[src/rtl/serial_frame_tx.sv]
// Parallel-to-serial framer: WIDTH-bit words in over valid/ready, shifted out MSB-first on x.
// Define SERIAL_PARITY_EN to append an even-parity bit to every frame.
module serial_frame_tx #(
  parameter int   WIDTH    = 8,
  parameter logic IDLE_BIT = 1'b0
) (
  input  logic             clk,
  input  logic             reset,
  input  logic [WIDTH-1:0] load_data,
  input  logic             load_valid,
  output logic             load_ready,
  output logic             x,
  output logic             busy,
  output logic             done
);

  localparam int CW = $clog2(WIDTH + 1);
  localparam logic [CW-1:0] LAST_IDX = CW'(WIDTH - 1);

`ifdef SERIAL_PARITY_EN
  typedef enum logic [1:0] {IDLE, SHIFT, PARITY} state_e;
`else
  typedef enum logic [1:0] {IDLE, SHIFT} state_e;
`endif

  state_e           state_q, state_d;
  // The MSB goes straight to x at acceptance, so only the remaining WIDTH-1 bits are held.
  logic [WIDTH-2:0] shreg_q, shreg_d;
  logic [CW-1:0]    cnt_q, cnt_d;
  logic             x_q, x_d;
  logic             busy_q, busy_d;
  logic             done_q, done_d;
  logic             accept;
`ifdef SERIAL_PARITY_EN
  logic             parity_q, parity_d;
`endif

  // The final frame bit is on x exactly when done_q is set.
  assign load_ready = (state_q == IDLE) | done_q;
  assign accept     = load_valid & load_ready;

  always_comb begin
    // NOTE: every signal gets a hold default first, so no path leaves one unassigned and no latch is inferred.
    state_d  = state_q;
    shreg_d  = shreg_q;
    cnt_d    = cnt_q;
    x_d      = x_q;
    busy_d   = busy_q;
    done_d   = done_q;
`ifdef SERIAL_PARITY_EN
    parity_d = parity_q;
`endif
    if (accept) begin
      state_d  = SHIFT;
      shreg_d  = load_data[WIDTH-2:0];
      cnt_d    = '0;
      x_d      = load_data[WIDTH-1];
      busy_d   = 1'b1;
      done_d   = 1'b0;
`ifdef SERIAL_PARITY_EN
      parity_d = ^load_data;
`endif
    end else begin
      unique case (state_q)
        SHIFT: begin
          if (cnt_q == LAST_IDX) begin
`ifdef SERIAL_PARITY_EN
            state_d = PARITY;
            x_d     = parity_q;
            done_d  = 1'b1;
`else
            state_d = IDLE;
            x_d     = IDLE_BIT;
            busy_d  = 1'b0;
            done_d  = 1'b0;
`endif
          end else begin
            x_d     = shreg_q[WIDTH-2];
            shreg_d = shreg_q << 1;
            cnt_d   = cnt_q + CW'(1);
`ifndef SERIAL_PARITY_EN
            done_d  = (cnt_q == LAST_IDX - CW'(1));
`endif
          end
        end
`ifdef SERIAL_PARITY_EN
        PARITY: begin
          state_d = IDLE;
          x_d     = IDLE_BIT;
          busy_d  = 1'b0;
          done_d  = 1'b0;
        end
`endif
        default: begin
          state_d = IDLE;
          x_d     = IDLE_BIT;
          busy_d  = 1'b0;
          done_d  = 1'b0;
        end
      endcase
    end
  end

  // NOTE: state uses non-blocking assignments so every register samples pre-edge values.
  always_ff @(posedge clk) begin
    if (reset) begin
      state_q  <= IDLE;
      // NOTE: the shift register is cleared too, so a discarded frame leaves no stale payload behind.
      shreg_q  <= '0;
      cnt_q    <= '0;
      x_q      <= IDLE_BIT;
      busy_q   <= 1'b0;
      done_q   <= 1'b0;
`ifdef SERIAL_PARITY_EN
      parity_q <= 1'b0;
`endif
    end else begin
      state_q  <= state_d;
      shreg_q  <= shreg_d;
      cnt_q    <= cnt_d;
      x_q      <= x_d;
      busy_q   <= busy_d;
      done_q   <= done_d;
`ifdef SERIAL_PARITY_EN
      parity_q <= parity_d;
`endif
    end
  end

  assign x    = x_q;
  assign busy = busy_q;
  assign done = done_q;

endmodule

[config.mk]
export PLATFORM = ihp-sg13g2
export DESIGN_NAME = serial_frame_tx
export DESIGN_NICKNAME = d
export VERILOG_FILES = /design/src/rtl/serial_frame_tx.sv
export SDC_FILE = /design/constraint.sdc
export NUM_CORES = 1
export LEC_CHECK = 0
export BUFFER_PORTS_ARGS = -buffer_cell sg13g2_buf_2
export CAP_MARGIN = 20
export CELL_PAD_IN_SITES_DETAIL_PLACEMENT = 2
export CELL_PAD_IN_SITES_GLOBAL_PLACEMENT = 2
export CORE_AREA = 17 17 80 83
export DETAILED_ROUTE_END_ITERATION = 10
export DIE_AREA = 0 0 97 100
export MAX_ROUTING_LAYER = Metal4
export PLACE_DENSITY_LB_ADDON = 0.1
export SLEW_MARGIN = 0
export SYNTH_ARGS = -nofsm -noshare
export SYNTH_HDL_FRONTEND = slang
export SYNTH_SLANG_ARGS = --single-unit
[constraint.sdc]
create_clock -name clk -period 2.2 [get_ports clk]
set_input_delay 0.11 -clock clk [delete_from_list [all_inputs] [get_ports clk]]
set_output_delay 0.11 -clock clk [all_outputs]
set_load 0.02 [all_outputs]
==> metrics.yaml, run 1 <==
status: "completed"
dr_total_vias: 572
cts_resized: 0
syn_avg_cell_area_um2: 18.1
setup_viol_count_final: 0
clockRootBuffer: "buf_2"
r2r_setup_slack_ns: 1.12
clk_pin_slew_ns: 0.08
dr_wl_metal3_um: 1060
nWellTaps: 0
period_share_pct: 49.1
required_ns: 2.24
synth_warnings: 1
sequentialPowerShare_pct: 74.4
grt_pass1_wl_um: 3840
avgViaCountPerCell: 5.50
cp.arrival_ns: 1.12
syn_inst: 74
cts_tree: "done"
max_freq_ghz: 0.926
p_leak_nw: 141
cp_num_buf_inv: 2
crit_path_end_kind: "flip-flop"
wl_per_cell_um: 21.8
grt_pass1_vias: 652
irDropWorstVdd_mv: 1.51
core_um2: 3770
min_period_ns: 1.08
min_path_cells: 3
grt_usage_pct: 5.18
critical_path_peak_fanout: 7
worstReg2RegEnd: "shreg_q[2]"
synth_area_leaders: "dfrbpq_1, a21oi_1, a221oi_1, nand2_1, buf_8"
synth_commonest_cells: "dfrbpq_1, nand2_1, a21oi_1"
synthesis.area_um2: 1340
ant_nets: 0
die-area_um2: 9700
max_slew_margin_pct: 92.8
power_frac_comb_pct: 9.5
min_path_type: "in -> reg"
synth_top_area_cell: "dfrbpq_1"
min_to: "x"
crit_top_cell: "buf_1"
final_nets: 117
h-tree-depth: 1
skew_ns: 0.00400
cts.sinks: 14
wl_metal2_um: 1200
clockPowerShare_pct: 16.1
port_buffers: 14
routed.top_layer: "Metal4"
drt_drc_violations_left: 0
synth_cell_types: 22
ys_seq_elements: 14
dpl_cell_area_um2: 1490
drt_first_pass_iters: 4
rows: 16
layout-drive-gt1-share_pct: 21.2
path_class: "reg -> reg"
cellPowerDensity_nw_per_um2: 321
route.metal4.wl_um: 5
yosysMostFrequentCell: "dfrbpq_1"
crit_chain: "nand2b_2, and2_1, buf_1, buf_1, a21oi_1, a221oi_1"
intPower_uw: 402
finalHoldViolations: 0
slowest_delay_ns: 0.20
setup_tns_ns: 0
insertion_delay_ns: 0.17
antenna_found_initial: 0
overflow: 0
cts_setup_buffers: 0
yosysTopAreaCellShare_pct: 51.2
r2r_cells: 6
routed_wl_um: 2270
synth_ff_type: "dfrbpq_1"
drv_fanout: 0
swShare_pct: 17.3
cap_violations: 0
startpoint_type: "flip-flop"
fp.dieW_um: 97
yosysSeqAreaShare_pct: 51.2
diodes: 0
ctsHoldBuffers: 0
worst_pin_slew_ns: 0.179
fillers: 266
power.switching_uw: 84.4
rsz0062_at_grt: "false"
hold_path_startpoint: "load_data[7]"
area_growth_pct: 13.3
cp_slowest_cell: "dfrbpq_1"
fp.dieH_um: 100
utilization_pct: 40.2
timing.rr.start: "done"
clockBufferDepth: 2
ios: 15
start_util_pct: 35.5
critical_path.top_delay_family: "buffers and inverters"
place_congestion: 0.571
dp_hpwl_um: 1830
grt_max_degree: 9
cts_made_buffers: 3
maxSlewViolCount: 0
drt_iter0_drc: 29
postLayoutCellArea_um2: 1520
==> cells in the final DEF, fill, tap and decap left out <==
cell,synthesis,routed
a21o_1,1,1
nand3_1,3,3
nor4_2,2,2
nand2b_2,1,1
buf_2,0,17
nand2b_1,1,1
dfrbpq_1,14,14
or3_1,1,1
buf_1,1,4
inv_1,7,7
nand2_1,11,11
and2_1,3,3
nor3_1,3,3
a221oi_1,6,6
mux2_1,1,1
tiehi,1,14
a21oi_2,1,1
o21ai_1,2,2
and4_1,1,1
nor2b_2,1,1
a21oi_1,10,10
==> layout make-up <==
| class | count | area (um^2) | area share [%] |
|---|---|---|---|
| Tie cell | 14 | 102 | 6.69 |
| Inverter | 7 | 38.1 | 2.51 |
| Sequential cell | 14 | 686 | 45.2 |
| Timing Repair Buffer | 18 | 156 | 10.3 |
| Clock buffer | 3 | 27.2 | 1.79 |
| Multi-Input combinational cell | 48 | 510 | 33.6 |
==> kinds of logic after synthesis <==
family | synth area share, %
compound gates | 16.6
buf+inv | 10.3
flops | 51.2
mux | 1.35
other cells | 0.541
simple gates | 20.0
==> tightest hold or removal path, stage by stage <==
cell     delay [ns]
buf_2          0.06
nand2_1        0.03
a21oi_1        0.05
==> power groups by stage <==
stage	clock, mW	sequential (mW)	combinational (mW)
after floorplan	0	0.370	0.0386
after global placement	0	0.370	0.0459
after detailed placement	0	0.370	0.0466
after CTS	0.0827	0.362	0.0469
after global routing	0.0906	0.362	0.0531
final	0.0783	0.362	0.0462
==> state kept, by name, indices dropped and copies added (netlist names) <==
| signal | count |
|---|---|
| done | 1 |
| x | 1 |
| cnt_q | 4 |
| busy | 1 |
| shreg_q | 7 |
==> worst max path at each step <==
stage | from | end | slack, ns | cells past startpoint
after global placement | done | shreg_q[2] | 1.22 | 6
after CTS | done | shreg_q[2] | 1.12 | 6
after floorplan | busy | shreg_q[1] | 1.28 | 5
final | done | shreg_q[2] | 1.12 | 6
after detailed placement | done | shreg_q[2] | 1.16 | 6
after global routing | done | shreg_q[2] | 1.01 | 6
==> metal layers <==
metal   vias up  global-route usage [%]
Metal3        4                    5.92
Metal4        0                       0
Metal1      318                       -
Metal2      250                    9.32
Metal5        -                       -
==> metrics by stage <==
step / hold WS (ns) / worst slack [ns] / power, mW / std cells
global route: 0.103 / 1.01 / 0.506 / 104
CTS: 0.0996 / 1.12 / 0.492 / 104
finish: 0.106 / 1.12 / 0.487 / 104
global placement: 0.293 / 1.22 / 0.416 / 101
detailed placement: 0.297 / 1.16 / 0.417 / 101
floorplan: 0.168 / 1.28 / 0.409 / 87
Note: power is estimated with default switching activity, not from simulation.
==> run 2, diff against run 1 <==
Settings changed: CORE_AREA 17 17 80 83 to default, CORE_MARGIN from default to 17, CORE_UTILIZATION from default to 33, DIE_AREA 0 0 97 100 to default.
Clock period 2.2 ns to 0.89 ns, I/O delays scaled along.
==> metrics.yaml, run 2 (synthesized netlist as in run 1, its figures left out) <==
status: "completed"
dpl_cell_area_um2: 1570  # +5.4%
rows: 16  # unchanged
cp_slowest_cell: "dfrbpq_1"
clk_pin_slew_ns: 0.08  # about the same
cts_made_buffers: 3  # unchanged
r2r_setup_slack_ns: 0.008  # -1.11 ns
rsz0062_at_grt: "true"
cts_tree: "done"
layout_commonest_cell: "buf_2"
timing.rr.start: "cnt_q[0]"
ios: 15  # unchanged
route.metal4.wl_um: 0  # -100%
ctsHoldBuffers: 0  # unchanged
cellPowerDensity_nw_per_um2: 730  # +130%
grt_pass1_wl_um: 4140  # +7.9%
irDropWorstVdd_mv: 7.46  # +390%
critical_path_peak_fanout: 8  # +1
place_inst: 107  # +5.9%
insertion_delay_ns: 0.17  # about the same
top_register: "shreg_q"
skew_ns: 0.000299  # -0.00370 ns
core_um2: 3830  # +1.5%
worst_pin_slew_ns: 0.121  # -0.0589 ns
max_freq_ghz: 1.13  # +23%
setup_tns_ns: 0  # unchanged
wl_per_cell_um: 22.7  # +3.8%
max_slew_margin_pct: 95.2  # +2.4 points
crit_chain: "nor2b_2, a21oi_2, buf_8, buf_1, mux2_1, nor3_2"
final_nets: 128  # +9.4%
area_growth_pct: 28.0
fillers: 269  # +1.1%
hold_path_startpoint: "load_data[0]"
layout-drive-gt1-share_pct: 34.8  # +14 points
period_share_pct: 99.1  # +50 points
stdcell_count: 115  # +11%
r2r_cells: 6  # unchanged
cts.sinks: 14  # unchanged
clockRootBuffer: "buf_2"
drv_fanout: 0  # unchanged
p_total_mw: 1.25  # +160%
cap_violations: 0  # unchanged
diodes: 0  # unchanged
cp.arrival_ns: 0.94  # -0.18 ns
drt_drc_violations_left: 0  # unchanged
fp.dieW_um: 97.7  # +0.76%
nWellTaps: 0  # unchanged
reg_top3: "shreg_q (7), cnt_q (4)"
routed.top_layer: "Metal3"
overflow: 0  # unchanged
worstReg2RegEnd: "cnt_q[0]"
antenna_found_initial: 0  # unchanged
port_buffers: 14  # unchanged
ant_nets: 0  # unchanged
place_congestion: 0.568  # -0.46%
drt_first_pass_iters: 4  # unchanged
startpoint_type: "flip-flop"
grt_usage_pct: 5.65  # +0.47 points
path_class: "reg -> reg"
dp_hpwl_um: 2020  # +11%
dr_total_vias: 600  # +4.9%
utilization_pct: 44.8  # +4.6 points
min_path_cells: 3  # unchanged
fp.dieH_um: 97.7  # -2.3%
p_leak_nw: 135  # -4.4%
setup_viol_count_final: 0  # unchanged
cp_num_buf_inv: 2  # unchanged
routed_wl_um: 2610  # +15%
largest_reg_flops: 7  # unchanged
postLayoutCellArea_um2: 1720  # +13%
finalHoldViolations: 0  # unchanged
min_path_type: "in -> reg"
dr_wl_metal3_um: 1170  # +10%
cp.depth: 6  # unchanged
grt_max_degree: 9  # unchanged
h-tree-depth: 1  # unchanged
clockBufferDepth: 2  # unchanged
crit_path_end_kind: "flip-flop"
maxSlewViolCount: 0  # unchanged
layout_common_cells: "buf_2, tiehi, dfrbpq_1"
critical_path.top_delay_family: "flip-flops"
drt_iter0_drc: 26  # -10%
die-area_um2: 9550  # -1.5%
wl_metal2_um: 1430  # +19%
required_ns: 0.95  # -1.29 ns
avgViaCountPerCell: 5.22  # -5.1%
min_to: "shreg_q[0]"
start_util_pct: 35.0  # -0.54 points
min_period_ns: 0.882  # -0.199 ns
grt_pass1_vias: 685  # +5.1%
slowest_delay_ns: 0.21  # about the same
worstSetupStartpoint: "cnt_q[0]"
-- run 2: changes by cell type in the layout (fill, tap and decap cells not counted), moves of 3 or more --
| cell | delta |
|---|---|
| a21oi_1 | -5 |
| a21oi_2 | +5 |
| and2_1 | -3 |
| and2_2 | +3 |
| buf_1 | +7 |
| buf_8 | +4 |
-- run 2: layout make-up --
class / instances / area [um^2] / area share (%)
clock buffer: 3 / 27.2 / 1.59
inverter: 7 / 38.1 / 2.22
tie: 14 / 102 / 5.92
sequential: 14 / 689 / 40.2
multi-input combinational: 48 / 559 / 32.6
timing repair buffer: 29 / 301 / 17.5
-- run 2: power breakdown --
part           total (mW)  internal, mW  switching [mW]
registers           0.897         0.884          0.0134
logic               0.162        0.0758          0.0859
clock network       0.194        0.0681           0.126
-- run 2: metrics by stage --
step	setup slack [ns]	hold WS (ns)
after floorplan	0.0169	0.102
after global placement	0.0316	0.223
after detailed placement	0.0126	0.228
after CTS	0.00123	0.0263
after global routing	-0.0452	0.0129
final	0.00821	0.0343
-- run 2: layer usage --
layer | up-vias | global-route usage [%]
Metal5 | - | -
Metal4 | 0 | 0
Metal3 | 0 | 6.68
Metal2 | 261 | 9.92
Metal1 | 339 | -
-- run 2: worst max-delay path by stage --
stage | endpoint | slack [ns]
floorplan | shreg_q[1] | 0.02
global placement | shreg_q[6] | 0.03
detailed placement | shreg_q[3] | 0.01
CTS | shreg_q[1] | 0.001
global route | cnt_q[0] | -0.05
finish | cnt_q[0] | 0.008
-- run 2: repair_timing --
action	CTS	global route
pin swaps	0	7
setup endpoints to repair	6	7
gates resized for setup	2	12
setup buffers	0	6
gates cloned	0	0
-- run 2: tightest hold or removal path: cells and delay by family --
kind	cells	cell delay, ns
simple gates	1	0.03
buf+inv	1	0.06
compound gates	1	0.05
==> run 3, diff against run 2 <==
Settings changed: CTS_CLUSTER_SIZE from default to 6, PLACE_DENSITY from default to 0.81, PLACE_DENSITY_LB_ADDON 0.1 to default.
==> metrics.yaml, run 3 (synthesized netlist as in run 1, its figures left out) <==
grt_max_degree: 9  # unchanged
ant_nets: 0  # unchanged
largest_reg_flops: 7  # unchanged
place_ws_ns: -0.00665  # -0.0193 ns
worstReg2RegEnd: "shreg_q[6]"
dr_wl_metal3_um: 1240  # +5.4%
fillers: 258  # -4.1%
nWellTaps: 0  # unchanged
clk_pin_slew_ns: 0.09  # about the same
min_period_ns: 0.890  # +0.00870 ns
diodes: 0  # unchanged
ios: 15  # unchanged
reg_top3: "shreg_q (7), cnt_q (4)"
crit_path_end_kind: "flip-flop"
setup_viol_count_final: 1  # +1
drt_drc_violations_left: 0  # unchanged
clockBufferDepth: 2  # unchanged
routed_wl_um: 2910  # +12%
irDropWorstVdd_mv: 7.98  # +7.0%
postLayoutCellArea_um2: 1670  # -2.5%
cts_tree: "done"
fin_ws_ns: -0.000493  # -0.00870 ns
finalHoldViolations: 0  # unchanged
rows: 16  # unchanged
required_ns: 0.93  # -0.02 ns
cap_violations: 0  # unchanged
r2r_setup_slack_ns: -0.0005  # about the same
grt_pass1_wl_um: 4140  # unchanged
min_path_type: "in -> reg"
power.switching_uw: 230  # +2.1%
utilization_pct: 43.7  # -1.1 points
place_inst: 106  # -0.93%
clockPowerShare_pct: 16.5  # +1.0 points
wl_per_cell_um: 24.8  # +9.6%
cts.sinks: 14  # unchanged
dp_hpwl_um: 2060  # +1.9%
start_util_pct: 35.0  # unchanged
place_congestion: 0.557  # -2.0%
cellPowerDensity_nw_per_um2: 753  # +3.2%
dr_total_vias: 650  # +8.3%
critical_path_peak_fanout: 5  # -3
skew_ns: 0.00984  # +0.00954 ns
fp.dieW_um: 97.7  # unchanged
layout_commonest_cell: "buf_2"
stdcell_count: 117  # +1.7%
max_freq_ghz: 1.12  # -0.98%
multi_input_area_um2: 535  # -4.2%
cts_made_buffers: 3  # unchanged
min_to: "shreg_q[5]"
drv_fanout: 0  # unchanged
min_path_cells: 3  # unchanged
grt_usage_pct: 5.76  # +0.11 points
core_um2: 3830  # unchanged
path_class: "reg -> reg"
area_growth_pct: 24.8
drt_first_pass_iters: 4  # unchanged
p_leak_nw: 140  # +3.2%
maxSlewViolCount: 0  # unchanged
timing.rr.start: "busy"
rsz0062_at_grt: "true"
insertion_delay_ns: 0.18  # about the same
regArea_um2: 689  # unchanged
die-area_um2: 9550  # unchanged
avgViaCountPerCell: 5.56  # +6.5%
power_frac_comb_pct: 12.2  # -0.7 points
fp.dieH_um: 97.7  # unchanged
swShare_pct: 18.2  # +0.28 points
top_register: "shreg_q"
layout_common_cells: "buf_2, tiehi, buf_1, dfrbpq_1"
hold_path_startpoint: "load_data[5]"
drt_iter0_drc: 15  # -42%
cp.arrival_ns: 0.93  # about the same
period_share_pct: 100  # +0.98 points
worst_pin_slew_ns: 0.152  # +0.0319 ns
status: "finished, violations left"
violations: "setup timing"
dpl_cell_area_um2: 1550  # -1.4%
r2r_cells: 5  # -1
route.metal4.wl_um: 3  # +3 um
layout-drive-gt1-share_pct: 31.6  # -3.2 points
startpoint_type: "flip-flop"
grt_pass1_vias: 682  # -0.44%
clockRootBuffer: "buf_2"
overflow: 0  # unchanged
sequentialPowerShare_pct: 71.3  # -0.3 points
final_nets: 129  # +0.78%
p_total_mw: 1.26  # +0.56%
port_buffers: 14  # unchanged
ctsHoldBuffers: 0  # unchanged
intPower_mw: 1.03  # +0.23%
wl_metal2_um: 1670  # +16%
antenna_found_initial: 0  # unchanged
max_slew_margin_pct: 93.9  # -1.3 points
h-tree-depth: 1  # unchanged
run 3: cell count changes in the layout (fill, tap and decap cells not counted), sizes merged:
| cell | delta |
|---|---|
| buf | +2 |
run 3: area by class of cell:
cell class                 instances  area share, %
sequential                        14           41.2
multi-input combinational         48           32.0
tie                               14           6.07
inverter                           7           2.39
clock buffer                       4           2.06
timing repair buffer              30           16.3
run 3: how the worst max path moves through the flow:
stage          startpoint          to  slack [ns]  cells after the start
2_1_floorplan        done  shreg_q[1]        0.02                      5
3_3_place_gp         done  shreg_q[5]        0.03                      5
3_5_place_dp         done  shreg_q[5]      -0.007                      5
4_1_cts              busy  shreg_q[1]     -0.0007                      4
5_1_grt              busy  shreg_q[6]       -0.06                      5
6_report             busy  shreg_q[6]     -0.0005                      5
run 3: power by group through the flow:
stage	Clock [mW]	Sequential [mW]	Combinational [mW]
after global placement	0	0.916	0.123
after global routing	0.243	0.898	0.171
after floorplan	0	0.916	0.0955
after CTS	0.216	0.895	0.129
after detailed placement	0	0.916	0.127
final	0.209	0.898	0.154
run 3: critical path: stages, from the launching register on:
cell,delay [ns]
dfrbpq_2,0.24
inv_2,0.05
a21oi_2,0.12
buf_2,0.13
a21oi_2,0.07
a221oi_1,0.15
run 3: through the flow:
step | TNS [ns] | hold WS (ns)
floorplan | 0 | 0.102
global placement | 0 | 0.223
detailed placement | -0.00665 | 0.229
CTS | -0.000714 | 0.0249
global route | -0.335 | 0.0214
finish | -0.000493 | 0.0344
run 3: routing by layer:
metal   vias to the layer above  share of wire, %  global-route usage, %
Metal1                      345                 -                      -
Metal2                      302                57                   10.2
Metal3                        3                43                   6.72
Metal4                        0              0.10                      0
Metal5                        -                 0                      -
run 3: repair_timing:
item | CTS | global route
pin swaps | 0 | 7
setup buffers | 0 | 7
cloned | 0 | 0
gates resized for setup | 2 | 8
setup endpoints to repair | 5 | 9
